===== config.mk =====
export PLATFORM = ihp-sg13g2
export DESIGN_NAME = decoder_pipe_flat
export DESIGN_NICKNAME = d
export VERILOG_FILES = /design/src/rtl/decoder_pipe_pkg.sv /design/src/rtl/decoder_pipe_if.sv /design/src/rtl/decoder_skid.sv /design/src/rtl/decoder_pipe.sv /design/src/flat_wrapper.sv
export SDC_FILE = /design/constraint.sdc
export NUM_CORES = 1
export LEC_CHECK = 0
export ABC_AREA = 1
export BUFFER_PORTS_ARGS = -buffer_cell sg13g2_buf_2
export CORE_UTILIZATION = 55
export CTS_CLUSTER_DIAMETER = 30
export DETAILED_ROUTE_END_ITERATION = 12
export PLACE_DENSITY = 0.83
export SYNTH_ARGS = -nofsm -noshare
export SYNTH_HDL_FRONTEND = slang
export SYNTH_SLANG_ARGS = --single-unit

===== constraint.sdc =====
create_clock -name clk -period 1 [get_ports clk]
set_input_delay 0.2 -clock clk [delete_from_list [all_inputs] [get_ports clk]]
set_output_delay 0.2 -clock clk [all_outputs]
set_load 0.1 [all_outputs]

===== src/rtl/decoder_pipe_pkg.sv =====
`default_nettype none
// ============================================================================
// decoder_pipe_pkg : skid-buffer state encoding and default widths
// Rev 1.0
// ============================================================================
package decoder_pipe_pkg;

    localparam int DEF_NUMW = 4;

    typedef enum logic [1:0] {
        ST_EMPTY = 2'd0,
        ST_ONE   = 2'd1,
        ST_TWO   = 2'd2
    } skid_state_t;

endpackage
`default_nettype wire


===== src/rtl/decoder_pipe_if.sv =====
`default_nettype none
// ============================================================================
// decoder_pipe_if : index-in / bitmap-out handshake bundle of decoder_pipe
// Rev 1.0
// ============================================================================
interface decoder_pipe_if #(
    parameter int NUMW = 4,
    parameter int BITW = 2**NUMW
);
    logic            in_vld;
    logic            in_rdy;
    logic [NUMW-1:0] number;
    logic            out_vld;
    logic            out_rdy;
    logic [BITW-1:0] bitmap;
    logic            out_err;
    logic            acc_clr;
    logic [BITW-1:0] acc_map;

    modport master (
        output in_vld, number, out_rdy, acc_clr,
        input  in_rdy, out_vld, bitmap, out_err, acc_map
    );

    modport slave (
        input  in_vld, number, out_rdy, acc_clr,
        output in_rdy, out_vld, bitmap, out_err, acc_map
    );
endinterface
`default_nettype wire


===== src/rtl/decoder_skid.sv =====
`default_nettype none
// ============================================================================
// decoder_skid : 2-entry valid/ready skid buffer (main + skid register)
// Rev 1.0
// ============================================================================
module decoder_skid
    import decoder_pipe_pkg::*;
#(
    parameter int WIDTH = 17
) (
    input  wire              clk,
    input  wire              rst_n,
    input  wire              in_vld,
    input  wire  [WIDTH-1:0] in_data,
    output logic             in_rdy,
    output logic             out_vld,
    output logic [WIDTH-1:0] out_data,
    input  wire              out_rdy
);
    skid_state_t      r_state;
    skid_state_t      w_state_nxt;
    logic [WIDTH-1:0] r_main;
    logic [WIDTH-1:0] r_skid;
    logic             r_in_rdy;
    logic             w_accept;
    logic             w_consume;
    logic             w_load_main;
    logic             w_load_skid;
    logic             w_main_from_skid;

    assign w_accept  = in_vld & r_in_rdy;
    assign w_consume = out_vld & out_rdy;

    always_comb begin
        w_state_nxt      = r_state;
        w_load_main      = 1'b0;
        w_load_skid      = 1'b0;
        w_main_from_skid = 1'b0;
        case (r_state)
            ST_EMPTY: begin
                if (w_accept) begin
                    w_state_nxt = ST_ONE;
                    w_load_main = 1'b1;
                end
            end
            ST_ONE: begin
                if (w_accept && !w_consume) begin
                    w_state_nxt = ST_TWO;
                    w_load_skid = 1'b1;
                end else if (w_accept && w_consume) begin
                    w_load_main = 1'b1;
                end else if (w_consume) begin
                    w_state_nxt = ST_EMPTY;
                end
            end
            ST_TWO: begin
                if (w_consume) begin
                    w_state_nxt      = ST_ONE;
                    w_main_from_skid = 1'b1;
                end
            end
            default: w_state_nxt = ST_EMPTY;
        endcase
    end

    // Ready is registered from the next state so it is a clean flop output.
    always_ff @(posedge clk or negedge rst_n) begin
        if (!rst_n) begin
            r_state  <= ST_EMPTY;
            r_in_rdy <= 1'b0;
        end else begin
            r_state  <= w_state_nxt;
            r_in_rdy <= (w_state_nxt != ST_TWO);
        end
    end

    always_ff @(posedge clk or negedge rst_n) begin
        if (!rst_n) begin
            r_main <= '0;
            r_skid <= '0;
        end else begin
            if (w_load_main) begin
                r_main <= in_data;
            end else if (w_main_from_skid) begin
                r_main <= r_skid;
            end
            if (w_load_skid) begin
                r_skid <= in_data;
            end
        end
    end

    assign in_rdy   = r_in_rdy;
    assign out_vld  = (r_state != ST_EMPTY);
    assign out_data = out_vld ? r_main : '0;

endmodule
`default_nettype wire


===== src/rtl/decoder_pipe.sv =====
`default_nettype none
// ============================================================================
// decoder_pipe : registered index-to-one-hot decoder with skid-buffered output
//   Optional accumulated mask of accepted bitmaps when DECODER_ACC_EN is defined.
// Rev 1.0
// ============================================================================
module decoder_pipe
    import decoder_pipe_pkg::*;
#(
    parameter int NUMW = DEF_NUMW,
    parameter int BITW = 2**NUMW
) (
    input  wire           clk,
    input  wire           rst_n,
    decoder_pipe_if.slave bus
);
    // Returns {err, bitmap}; compares at full index width so out-of-range never aliases.
    function automatic logic [BITW:0] onehot_dec(input logic [NUMW-1:0] num);
        logic [BITW-1:0] map;
        map = '0;
        for (int k = 0; k < BITW; k++) begin
            if (32'(num) == 32'(k)) begin
                map[k] = 1'b1;
            end
        end
        return {(32'(num) >= 32'(BITW)), map};
    endfunction

    logic [BITW:0] w_dec;
    logic [BITW:0] w_out;

    assign w_dec = onehot_dec(bus.number);

    decoder_skid #(
        .WIDTH (BITW + 1)
    ) u_skid (
        .clk      (clk),
        .rst_n    (rst_n),
        .in_vld   (bus.in_vld),
        .in_data  (w_dec),
        .in_rdy   (bus.in_rdy),
        .out_vld  (bus.out_vld),
        .out_data (w_out),
        .out_rdy  (bus.out_rdy)
    );

    assign bus.bitmap  = w_out[BITW-1:0];
    assign bus.out_err = w_out[BITW];

`ifdef DECODER_ACC_EN
    logic [BITW-1:0] r_acc;
    logic            w_accept;

    assign w_accept = bus.in_vld & bus.in_rdy;

    always_ff @(posedge clk or negedge rst_n) begin
        if (!rst_n) begin
            r_acc <= '0;
        end else if (bus.acc_clr) begin
            r_acc <= w_accept ? w_dec[BITW-1:0] : '0;
        end else if (w_accept) begin
            r_acc <= r_acc | w_dec[BITW-1:0];
        end
    end

    assign bus.acc_map = r_acc;
`else
    logic w_unused;
    assign w_unused    = bus.acc_clr;
    assign bus.acc_map = '0;
`endif

endmodule
`default_nettype wire

===== src/flat_wrapper.sv =====
// flat-port wrapper written by rule: the top's interface ports become plain ports
module decoder_pipe_flat import decoder_pipe_pkg::*;
#(
    parameter int NUMW = DEF_NUMW,
    parameter int BITW = 2**NUMW
)
  (clk, rst_n, bus_in_vld, bus_number, bus_out_rdy, bus_acc_clr, bus_in_rdy, bus_out_vld, bus_bitmap, bus_out_err, bus_acc_map);
  decoder_pipe_if #(.NUMW(NUMW), .BITW(BITW)) bus_i ();
  input  wire clk;
  input  wire rst_n;
  input wire logic [$bits(bus_i.in_vld)-1:0] bus_in_vld;
  input wire logic [$bits(bus_i.number)-1:0] bus_number;
  input wire logic [$bits(bus_i.out_rdy)-1:0] bus_out_rdy;
  input wire logic [$bits(bus_i.acc_clr)-1:0] bus_acc_clr;
  output wire logic [$bits(bus_i.in_rdy)-1:0] bus_in_rdy;
  output wire logic [$bits(bus_i.out_vld)-1:0] bus_out_vld;
  output wire logic [$bits(bus_i.bitmap)-1:0] bus_bitmap;
  output wire logic [$bits(bus_i.out_err)-1:0] bus_out_err;
  output wire logic [$bits(bus_i.acc_map)-1:0] bus_acc_map;
  assign bus_i.in_vld = bus_in_vld;
  assign bus_i.number = bus_number;
  assign bus_i.out_rdy = bus_out_rdy;
  assign bus_i.acc_clr = bus_acc_clr;
  assign bus_in_rdy = bus_i.in_rdy;
  assign bus_out_vld = bus_i.out_vld;
  assign bus_bitmap = bus_i.bitmap;
  assign bus_out_err = bus_i.out_err;
  assign bus_acc_map = bus_i.acc_map;
  decoder_pipe #(.NUMW(NUMW), .BITW(BITW)) u_core (.clk(clk), .rst_n(rst_n), .bus(bus_i));
endmodule

# [Yosys cells after proc, flatten, opt, wreduce, memory -nomap -nowiden]
# Index checks and enable logic that the tools add are counted.
# Widths: inputs -> output; s select.
[totals] regBits=36 inputBits=9 elab_cells=64
[op_classes] n_eq_ne=18 n_mux=33 bitwise_logic=2 n_reduce_logical=7
[ops] operator="$mux 17" count=3
[ops] operator="$eq 4x4->1 const B" count=8
[ops] operator="$mux 1" count=23
[ops] operator="$eq 4x3->1 const B" count=4
[ops] operator="$mux 2" count=5
[ops] operator="$eq 4x2->1 const B" count=2
[ops] operator="$pmux 2 s3" count=1
[ops] operator="$eq 4x1->1 const B" count=1
[ops] operator="$logic_not 4->1" count=1
[ops] operator="$reduce_bool 2->1" count=2
[ops] operator="$and 1x1->1" count=2
[ops] operator="$eq 2x1->1 const B" count=1
[ops] operator="$eq 2x2->1 const B" count=1
[ops] operator="$logic_and 1x1->1" count=2
[ops] operator="$logic_not 2->1" count=1
[ops] operator="$ne 2x2->1 const B" count=1
[ops] operator="$pmux 1 s2" count=1
[ops] operator="$logic_not 1->1" count=1

# [Longest topological paths before layout]
# Gate-level depths: netlist (run 1).
[logic_depth] word_depth=7 ltp_mapped=9 mapped_depth_nobuf=7

# [Hierarchy]
# From an unflattened synthesis (run 1), not the netlist that was laid out.
[unflattened] hier_cells=268 hier_area_um2=3741.3
[by_module_without_submodules] mod="decoder_skid" n_inst=1 cells_each=223 area_each_um2=3371.2 seq_area_each_um2=1812.6
[by_module_without_submodules] mod="decoder_pipe" n_inst=1 cells_each=45 area_each_um2=370.1 seq_area_each_um2=0.0

# [Worst setup path after synthesis (run 1)]
# OpenSTA, ideal clock, no wires.
[synth_timing] path_type="flip-flop to output port" from="reg u_core.u_skid.r_state[1]" to="out bus_bitmap[10]" arrival_time_ps=1124 slack_ps=-324 path_stages_with_launch=4 n_path_buf=1 path_cell_list="dfrbpq_1 > nor2_1 > buf_1 > nor2b_1"
[synth_between] elab_chain_cells=2
[synth_rtl] item="from (decl)" line_no="decoder_skid.sv:20" text="skid_state_t r_state;"
[synth_rtl] item="from (signal assigned)" line_no="decoder_skid.sv:72" text="r_state <= w_state_nxt;"
[synth_rtl] item="$reduce_bool 2->1" line_no="decoder_skid.sv:94" text="assign out_vld = (r_state != ST_EMPTY);"
[synth_rtl] item="$mux 17" line_no="decoder_skid.sv:95" text="assign out_data = out_vld ? r_main : '0;"
[synth_rtl] item="to (decl)" line_no="flat_wrapper.sv:17" text="output wire logic [$bits(bus_i.bitmap)-1:0] bus_bitmap;"
# No other way between the ends.

# [Worst setup path in the final report (run 1)]
[layout_timing] from="reg u_core.u_skid.r_state[0]" to="out bus_bitmap[11]"
# The elaborated chain is that of the path after synthesis.

==> impl_metrics.csv, run 1 <==
group,metric,value,unit
run_status,status,"complete, but fails checks",
timing,rsz0062_at_grt,"yes",
timing,fin_crit_sh,100.7,%
placed_design,dp_hpwl,5296,µm
synthesis,synthTopCellsByCount,"90 x nand2_1, 43 x nand3_1, 35 x dfrbpq_1",
power_and_ir_drop,p_leak,132.5,nW
timing,hold-worst-slack,194.9,ps
flow_run,maxCapViolCount,0,
placed_design,place_area,0.004433,mm²
global_routing,grt_overflow_total,0,
setup_path,cp_max_fo,8,
routing,drc,0,
clock_tree,clock-sinks,35,
run_status,violations,"negative setup slack",
routing,ant_nets,0,
synthesis,yosys.area.top_type,"dfrbpq_1",
layout,nFillCells,213,
floorplan,io_pins,44,
layout,design_area,0.004805,mm²
layout,area_delta_synth_final,34.21,%
floorplan,taps,0,
synthesis,yosysWarnings,1,
routing,avgViaCountPerCell,5.516,
synthesis,synth-seq-area-share,47.90,%
min_path,min_path_type,"in2async",
synthesis,synth_most_common_cell,"nand2_1",
routing,first_pass_iters,4,
setup_path,criticalPathCategory,"reg2out",
floorplan,dieArea,0.01338,mm²
timing,hold_viol_final,0,
setup_path,r2r_end,"u_core.u_skid.r_skid[6]$_DFFE_PN0P_",
clock_tree,cts_tree,"built",
floorplan,core,0.006060,mm²
synthesis,syn_area,0.003580,mm²
global_routing,antenna_found_initial,0,
timing,max_freq,0.9931,GHz
synthesis,syn_area_per_cell,13.82,µm²
setup_path,cp.required,800,ps
synthesis,synth.distinct_cells,17,
timing,relSlewSlack,91.40,%
floorplan,num_rows,20,
floorplan,start_util,59.07,%
layout,final_layout_size_suffix_gt1_share,26.88,%
layout,final_core_util,79.28,%
setup_path,start_kind,"flip-flop",
synthesis,synth.area.top_cells,"dfrbpq_1 48%, nand2_1 18%, nand3_1 11%",
clock_tree,clk_path_buf_depth,2,
routing,num_vias,1765,
timing,worst_pin_slew,215.6,ps
timing,drv_fanout,0,
timing,worst_slack,-6.958,ps
routing,drt-total-wl,7047,µm
setup_path,reg2regPathDepth,6,
layout,antenna_cells,0,
timing,report.final.slew_viol_count,0,
clock_tree,cts.clk_slew.worst_paths,40,ps
routing,drt_iter0_drc,73,
layout,finalNetCount,324,
clock_tree,cts.htree.levels,3,
power_and_ir_drop,vdd_drop_max,11.34,mV
global_routing,grt_pass1_vias,1722,
synthesis,synth_cells,259,
timing,clock_skew,4.522,ps
synthesis,ys_ff_latch,35,
setup_path,r2r_slack,0,ps
setup_path,timing.rr.start,"u_core.u_skid.r_state[1]$_DFF_PN0_",
setup_path,crit_path_end_kind,"output pin",
clock_tree,clockRootBuffer,"buf_4",
clock_tree,cts_buffers,9,
synthesis,synthFlopType,"dfrbpq_1",
timing,finalCriticalPeriod,1007,ps
timing,setup_viol,3,
global_routing,grt_pass1_wl,10810,µm
clock_tree,insertion_delay,220,ps
floorplan,die_y,115.7,µm
placed_design,io_buffers,25,
routing,wl_per_cell,22.02,µm
global_routing,grt_max_degree,9,
placed_design,gp_congestion,0.5102,
setup_path,cp.arrival,810,ps
global_routing,grt_util_all_layers,7.222,%
floorplan,die_x,115.7,µm
synthesis,synth_top_area_share,47.90,%
power_and_ir_drop,power_density,1429,mW/mm²
[worst max-delay path, cell delays in order, from the launching register on]
cell,delay [ps]
dfrbpq_2,190
nor2_2,110
buf_8,120
nor2b_2,40
buf_8,110
[registers in the layout, summed over array words and instances, names as in the netlist]
name	cells
u_core.u_skid.r_state	2
u_core.u_skid.r_main	16
u_core.u_skid.in_rdy	1
u_core.u_skid.r_skid	16
[layer usage]
layer	routed length (µm)	vias up	track usage [%]	share of wire [%]
Metal4	240	2	0.1401	3.4
Metal5	7	-	0	0.099
Metal2	3769	780	18.52	53
Metal3	3029	49	11.20	43
Metal1	-	934	-	-
[kinds of logic after synthesis]
| kind of cell | after synthesis | share of synthesized area [%] |
|---|---|---|
| other | 1 | 0.2027 |
| DFF | 35 | 47.90 |
| buffers and inverters | 43 | 10.69 |
| AOI/OAI and AO/OA | 17 | 4.308 |
| and+or+nand+nor | 163 | 36.90 |
[power by group]
group	switching [mW]	internal [mW]
clock	0.336	0.367
sequential	0.179	2.50
combinational	1.89	1.59
[through the flow]
| stage | power (mW) | TNS, ps | cells | worst slack, ps |
|---|---|---|---|---|
| 6_report | 6.863 | -13.65 | 320 | -6.958 |
| 5_1_grt | 7.122 | -1363 | 320 | -79.92 |
| 4_1_cts | 6.761 | -175.8 | 317 | -16.05 |
| 3_5_place_dp | 5.908 | -35.02 | 299 | -16.99 |
| 3_3_place_gp | 5.824 | 0 | 299 | 27.12 |
| 2_1_floorplan | 4.594 | -637.1 | 275 | -159.3 |
[layout make-up]
class	instances	area, µm²	share of cell area, %
timing repair buffer	59	1170	24.36
multi-input combinational	180	1540	32.06
tie	17	123.4	2.568
clock inverter	5	27.22	0.5665
inverter	13	78.02	1.624
clock buffer	11	145.2	3.021
sequential	35	1720	35.80
[how the worst max path moves through the flow]
stage | start | to | slack, ps | cells after the start
final | u_core.u_skid.r_state[0]$_DFF_PN0_ | bus_bitmap[11] | -7 | 4
after global routing | u_core.u_skid.r_state[0]$_DFF_PN0_ | bus_bitmap[11] | -80 | 4
after CTS | u_core.u_skid.r_state[1]$_DFF_PN0_ | bus_bitmap[4] | -20 | 4
after detailed placement | bus_out_rdy | u_core.u_skid.r_main[14]$_DFFE_PN0P_ | -20 | 8
after global placement | bus_out_rdy | u_core.u_skid.r_main[5]$_DFFE_PN0P_ | 30 | 9
after floorplan | u_core.u_skid.r_state[1]$_DFF_PN0_ | bus_bitmap[2] | -160 | 2
[timing repair]
| item | CTS | global route |
|---|---|---|
| setup buffers | 2 | 3 |
| pin swaps | 1 | 3 |
| hold buffers | 0 | 0 |
| endpoints found under the setup margin | 16 | 35 |
| resized for setup | 14 | 20 |
[layout by cell type (no fill, tap or decap)]
master and n:
buf_16 16, nand3_1 43, buf_4 13, nor2_1 6
nor3_2 1, dfrbpq_2 3, nor2_2 3, nand2_1 89
buf_2 21, inv_1 14, nor2b_2 16, buf_1 16
buf_8 4, tielo 17, o21ai_1 16, a21oi_1 1
nand2_2 5, dfrbpq_1 32, inv_2 4
(Power assumes the default switching activity.)
==> inputs of run 2 (changes only) <==
CORE_UTILIZATION = 50   (was 55)
PLACE_DENSITY = 0.8   (was 0.83)
clock period = 0.9 ns   (was 1 ns; I/O delays follow)
==> run 2 against run 1 <==
  * The run still ends with negative setup slack unresolved
  * Count of clock-buffer cells in the layout shrank 2
  * Design area rose by 1.7%
  * Via count decreased by 1.3%
  * Power rose by 10%
  * Wire length fell by 4.6%
  * Global-route usage down 0.52 points
  * Clock power up 3.4%
  * Register-to-register slack worse by 70 ps
  * Critical path depth is the same
  * Sequential share of layout area shrank 0.59 points
==> impl_metrics.csv, run 2 (synthesis gave the netlist of run 1 again) <==
group,metric,value,unit
setup_path,start_kind,"flip-flop",
global_routing,grt_overflow_total,0,
timing,worst_slack,-91.46,ps
floorplan,taps,0,
run_status,violations,"negative setup slack",
clock_tree,cts.htree.levels,3,
power_and_ir_drop,power,7.563,mW
clock_tree,clockRootBuffer,"buf_4",
timing,max_freq,1.009,GHz
routing,drc,0,
placed_design,preCtsSetupSlack,-66.92,ps
floorplan,dieArea,0.01431,mm²
layout,antenna_cells,0,
timing,hold-worst-slack,189.0,ps
power_and_ir_drop,p_leak,180.0,nW
timing,final.setup.tns,-2098,ps
setup_path,crit_path_end_kind,"output pin",
layout,layout_commonest_cell,"nand2_1",
layout,largest_registers,"u_core.u_skid.r_main x16, u_core.u_skid.r_skid x16, u_core.u_skid.r_state x2",
clock_tree,cts.clk_slew.worst_paths,40,ps
setup_path,r2r_end,"u_core.u_skid.r_main[13]$_DFFE_PN0P_",
routing,first_pass_iters,4,
layout,area_delta_synth_final,36.44,%
clock_tree,cts_tree,"built",
timing,hold_viol_final,0,
timing,report.final.slew_viol_count,0,
power_and_ir_drop,power_density,1548,mW/mm²
timing,finalCriticalPeriod,991.5,ps
setup_path,cp-endpoint,"bus_bitmap[11]",
setup_path,criticalPathCategory,"reg2out",
timing,clock_skew,6.188,ps
setup_path,cp.arrival,810,ps
global_routing,grt_max_degree,9,
placed_design,dp_hpwl,5388,µm
placed_design,io_buffers,25,
routing,num_vias,1742,
setup_path,reg2regPathDepth,7,
routing,ant_nets,0,
floorplan,die_y,119.6,µm
global_routing,grt_pass1_wl,10630,µm
timing,relSlewSlack,91.46,%
layout,finalNetCount,327,
timing,setup_viol,46,
clock_tree,cts_buffers,9,
global_routing,grt_util_all_layers,6.699,%
layout,final_cell_mix,"77 x nand2_1, 43 x nand3_1, 32 x dfrbpq_1",
layout,final_core_util,69.92,%
run_status,status,"complete, but fails checks",
setup_path,crit_start,"u_core.u_skid.r_state[0]$_DFF_PN0_",
timing,drv_fanout,0,
clock_tree,insertion_delay,220,ps
timing,fin_crit_sh,110.2,%
setup_path,cp_max_fo,8,
floorplan,num_rows,22,
floorplan,io_pins,44,
floorplan,die_x,119.6,µm
global_routing,grt_pass1_vias,1698,
timing,worst_pin_slew,214.2,ps
routing,wl_per_cell,20.93,µm
setup_path,cp.required,720,ps
routing,drt_iter0_drc,95,
floorplan,core,0.006985,mm²
setup_path,r2r_slack,-70,ps
routing,avgViaCountPerCell,5.427,
power_and_ir_drop,vdd_drop_max,11.88,mV
floorplan,start_util,51.25,%
clock_tree,ctsHoldBuffers,0,
clock_tree,clk_path_buf_depth,2,
routing,drt-total-wl,6720,µm
timing,rsz0062_at_grt,"yes",
setup_path,timing.rr.start,"u_core.u_skid.r_state[1]$_DFF_PN0_",
flow_run,maxCapViolCount,0,
clock_tree,clock-sinks,35,
placed_design,gp_congestion,0.5103,
layout,final_layout_size_suffix_gt1_share,31.15,%
global_routing,antenna_found_initial,0,
min_path,min_path_type,"in2async",
## run 2: cell count changes in the layout (fill, tap and decap cells not counted), sizes merged
cell	change
buf	+1
## run 2: through the flow
stage / area, µm² / instances
2_1_floorplan: 3819 / 275
3_3_place_gp: 4561 / 303
3_5_place_dp: 4561 / 303
4_1_cts: 4828 / 320
5_1_grt: 4884 / 321
6_report: 4884 / 321
## run 2: final cells by class
| type | count | area, µm² |
|---|---|---|
| tie | 17 | 123.4 |
| multi-input combinational | 180 | 1584 |
| timing repair buffer | 62 | 1221 |
| inverter | 13 | 78.02 |
| sequential | 35 | 1720 |
| clock inverter | 5 | 27.22 |
| clock buffer | 9 | 130.6 |
| fill | 320 | 2101 |
## run 2: timing repair
item | CTS | global route
pin swaps | 1 | 1
gates resized for setup | 21 | 7
setup endpoints to repair | 20 | 51
setup buffers | 3 | 1
endpoints found under the hold margin | 0 | 0
## run 2: worst min-delay path by stage
stage / slack (ps) / to / depth (start not counted)
2_1_floorplan: 270 / u_core.u_skid.r_main[2]$_DFFE_PN0P_ / 2
5_1_grt: 180 / u_core.u_skid.r_skid[13]$_DFFE_PN0P_ / 1
3_3_place_gp: 280 / u_core.u_skid.r_skid[15]$_DFFE_PN0P_ / 2
3_5_place_dp: 280 / u_core.u_skid.r_skid[15]$_DFFE_PN0P_ / 2
6_report: 190 / u_core.u_skid.r_skid[13]$_DFFE_PN0P_ / 1
4_1_cts: 180 / u_core.u_skid.in_rdy$_DFF_PN0_ / 3
## run 2: critical path, stage by stage, from the launching register on
cell	delay [ps]
dfrbpq_2	190
nor2_2	130
buf_8	130
nor2b_2	50
buf_8	110
## run 2: where the power goes
part | switching, mW | internal, mW | total [mW]
clock | 0.345 | 0.382 | 0.727
sequential | 0.177 | 2.78 | 2.96
combinational | 2.08 | 1.80 | 3.88
## run 2: routing by layer
metal   wire, µm  up-vias  global-route usage [%]
Metal5         0        -                       0
Metal4       268        0                       0
Metal3      2838       39                   10.13
Metal2      3613      768                   17.58
Metal1         -      935                       -
==> inputs of run 3 (changes only) <==
ABC_AREA = default   (was 1)
CORE_UTILIZATION = 49   (was 50)
PLACE_DENSITY = 0.79   (was 0.8)
==> run 3 against run 2 <==
  * The flow still finishes with violations (negative setup slack)
  * Count of clock-buffer cells in the layout increased by 2
  * Worst setup slack worse by 50 ps
  * Sequential share of layout area grew 0.82 points
  * Critical path type unchanged
  * Die area shrank 4.4%
  * Design area fell by 2.3%
  * Largest power group is now registers
  * Critical endpoint is now bus_bitmap[8]
==> impl_metrics.csv, run 3 <==
group,metric,value,unit
clock_tree,clockRootBuffer,"buf_4",
setup_path,r2r_end,"u_core.u_skid.r_skid[3]$_DFFE_PN0P_",
synthesis,synthTopCellsByCount,"48 x mux2_1, 35 x dfrbpq_1, 18 x buf_1",
layout,final_cell_mix,"48 x mux2_1, 32 x dfrbpq_1, 19 x buf_16",
setup_path,critPathTopFamily,"buffers and inverters",
routing,drt-total-wl,6296,µm
setup_path,reg2regPathDepth,6,
synthesis,ys_ff_latch,35,
synthesis,synth_cells,159,
placed_design,io_buffers,25,
clock_tree,clk_path_buf_depth,2,
power_and_ir_drop,combPwrFrac,41.1,%
power_and_ir_drop,switching_share,28.19,%
setup_path,crit_path_end_kind,"output pin",
layout,layout_commonest_cell,"mux2_1",
floorplan,start_util,50.84,%
layout,antenna_cells,0,
synthesis,yosys.area.top_type,"dfrbpq_1",
routing,drt_iter0_drc,50,
floorplan,core,0.006477,mm²
placed_design,dp_hpwl,4768,µm
setup_path,path_cells,"nor2_2 > buf_8 > nor2b_2 > buf_16",
timing,report.final.slew_viol_count,0,
global_routing,grt_overflow_total,0,
run_status,status,"complete, but fails checks",
synthesis,synth_top_area_share,52.07,%
power_and_ir_drop,vdd_drop_max,9.293,mV
layout,final_layout_size_suffix_gt1_share,35.53,%
setup_path,cp.required,720,ps
clock_tree,insertion_delay,230,ps
synthesis,yosysWarnings,1,
power_and_ir_drop,power_density,1230,mW/mm²
timing,finalCriticalPeriod,1042,ps
power_and_ir_drop,p_seq_share,45.3,%
power_and_ir_drop,power,5.873,mW
timing,worst_slack,-141.8,ps
power_and_ir_drop,p_leak,158.2,nW
setup_path,cp_max_fo,8,
power_and_ir_drop,intPower,4.217,mW
setup_path,cp.arrival,860,ps
min_path,min_delay_path_depth,3,
floorplan,num_rows,21,
setup_path,critPathBufInv,2,
layout,nFillCells,274,
floorplan,die_y,117.0,µm
floorplan,io_pins,44,
routing,wl_metal3,2545,µm
synthesis,syn_area_per_cell,20.71,µm²
setup_path,criticalPathCategory,"reg2out",
clock_tree,cts_tree,"built",
timing,relSlewSlack,90.47,%
setup_path,timing.rr.start,"u_core.u_skid.r_state[1]$_DFF_PN0_",
setup_path,r2r_slack,-140,ps
floorplan,die_x,117.0,µm
min_path,min_path_type,"in2reg",
setup_path,crit_path_top_delay_cell,"dfrbpq_2",
floorplan,taps,0,
timing,fin_crit_sh,115.8,%
flow_run,maxCapViolCount,0,
min_path,hold_start,"bus_out_rdy",
routing,dr_wl_metal4,122,µm
min_path,holdPathEnd,"u_core.u_skid.in_rdy$_DFF_PN0_",
timing,hold_viol_final,0,
global_routing,grt_max_degree,9,
clock_tree,clock-sinks,35,
placed_design,gp_congestion,0.5009,
timing,drv_fanout,0,
layout,area_delta_synth_final,44.96,%
timing,clock_skew,7.596,ps
routing,first_pass_iters,4,
power_and_ir_drop,clkPwrFrac,13.5,%
clock_tree,ctsHoldBuffers,0,
layout,largest_registers,"u_core.u_skid.r_main x16, u_core.u_skid.r_skid x16, u_core.u_skid.r_state x2",
layout,finalNetCount,232,
global_routing,grt_pass1_wl,9957,µm
synthesis,synthFlopType,"dfrbpq_1",
routing,drc,0,
synthesis,synth_most_common_cell,"mux2_1",
floorplan,dieArea,0.01368,mm²
global_routing,grt_util_all_layers,6.746,%
timing,max_freq,0.9599,GHz
routing,ant_nets,0,
setup_path,crit_path_max_incr_delay,200,ps
synthesis,synth.area.top_cells,"dfrbpq_1 52%, mux2_1 26%, nor2b_1 4.4%",
routing,wl_per_cell,27.61,µm
clock_tree,cts.clk_slew.worst_paths,40,ps
routing,num_vias,1291,
clock_tree,cts.htree.levels,3,
timing,rsz0062_at_grt,"yes",
run_status,violations,"negative setup slack",
global_routing,grt_pass1_vias,1413,
timing,final.setup.tns,-5864,ps
timing,worst_pin_slew,238.9,ps
global_routing,antenna_found_initial,0,
synthesis,syn_area,0.003293,mm²
synthesis,synth.distinct_cells,20,
setup_path,start_kind,"flip-flop",
clock_tree,cts_buffers,9,
routing,wl_metal2,3628,µm
synthesis,synth-seq-area-share,52.07,%
routing,avgViaCountPerCell,5.662,
timing,setup_viol,51,
power_and_ir_drop,power.switching,1.655,mW
## run 3: cell types whose count changed in the layout (fill, tap and decap cells not counted), moves of 4 or more
cell and change:
nand2_1 -75, o21ai_1 -15, nor3_1 +6, mux2_1 +48
buf_4 -4, inv_1 -9, nand2b_1 +4, buf_2 -4
nand3_1 -43, nand2_2 -16
## run 3: power groups by stage
stage	sequential [mW]	clock, mW	combinational (mW)
2_1_floorplan	2.69	0	1.37
3_3_place_gp	2.67	0	2.06
3_5_place_dp	2.70	0	2.10
4_1_cts	2.66	0.801	2.38
5_1_grt	2.69	0.892	2.52
6_report	2.66	0.794	2.42
## run 3: layout make-up
| class | instances | area, µm² | share of cell area [%] |
|---|---|---|---|
| Sequential cell | 35 | 1720 | 36.03 |
| Clock inverter | 5 | 27.22 | 0.5701 |
| Timing Repair Buffer | 61 | 1341 | 28.09 |
| Tie cell | 17 | 123.4 | 2.585 |
| Clock buffer | 11 | 145.2 | 3.041 |
| Inverter | 2 | 25.40 | 0.5321 |
| Multi-Input combinational cell | 97 | 1392 | 29.15 |
## run 3: worst max-delay path by stage
stage / depth (start not counted) / end / start
floorplan: 2 / bus_bitmap[0] / u_core.u_skid.r_state[0]$_DFF_PN0_
global placement: 5 / u_core.u_skid.r_skid[6]$_DFFE_PN0P_ / bus_out_rdy
detailed placement: 5 / u_core.u_skid.r_skid[9]$_DFFE_PN0P_ / bus_out_rdy
CTS: 4 / bus_bitmap[8] / u_core.u_skid.r_state[0]$_DFF_PN0_
global route: 4 / bus_bitmap[8] / u_core.u_skid.r_state[0]$_DFF_PN0_
finish: 4 / bus_bitmap[8] / u_core.u_skid.r_state[1]$_DFF_PN0_
## run 3: cells by family after synthesis
group / share of synthesized area, %
buffers and inverters: 7.769
muxes: 26.45
AOI/OAI and AO/OA: 0.2755
xor gates and xnor gates: 0.4408
and+or+nand+nor: 12.78
other: 0.2204
DFF: 52.07
## run 3: layer usage
layer	global-route usage, %	vias to the layer above	share of wire, %
Metal2	18.70	606	58
Metal5	0	-	0
Metal3	9.508	22	40
Metal4	0	0	1.9
Metal1	-	663	-
## run 3: per-stage QoR
step | util [%] | cells | setup slack (ps) | area, µm² | hold slack, ps
after detailed placement | 66.69 | 198 | -162.4 | 4320 | 310.6
after floorplan | - | 175 | -186.1 | 3524 | 277.0
after global placement | 66.69 | 198 | -100.7 | 4320 | 294.0
after global routing | 73.70 | 228 | -211.8 | 4774 | 166.8
after CTS | 73.14 | 229 | -142.8 | 4737 | 179.0
final | 73.70 | 228 | -141.8 | 4774 | 181.0
## run 3: worst register-to-register path, stage by stage (launching register included)
cell and delay (ps):
dfrbpq_2 200, buf_1 70, buf_2 70, buf_2 70, nor3_2 190, buf_8 150
mux2_1 170
## run 3: timing repair
action,CTS,global route
endpoints found under the hold margin,0,0
setup endpoints to repair,47,51
gates cloned,0,0
pin swaps,4,5
resized for setup,18,9
setup buffers,15,2
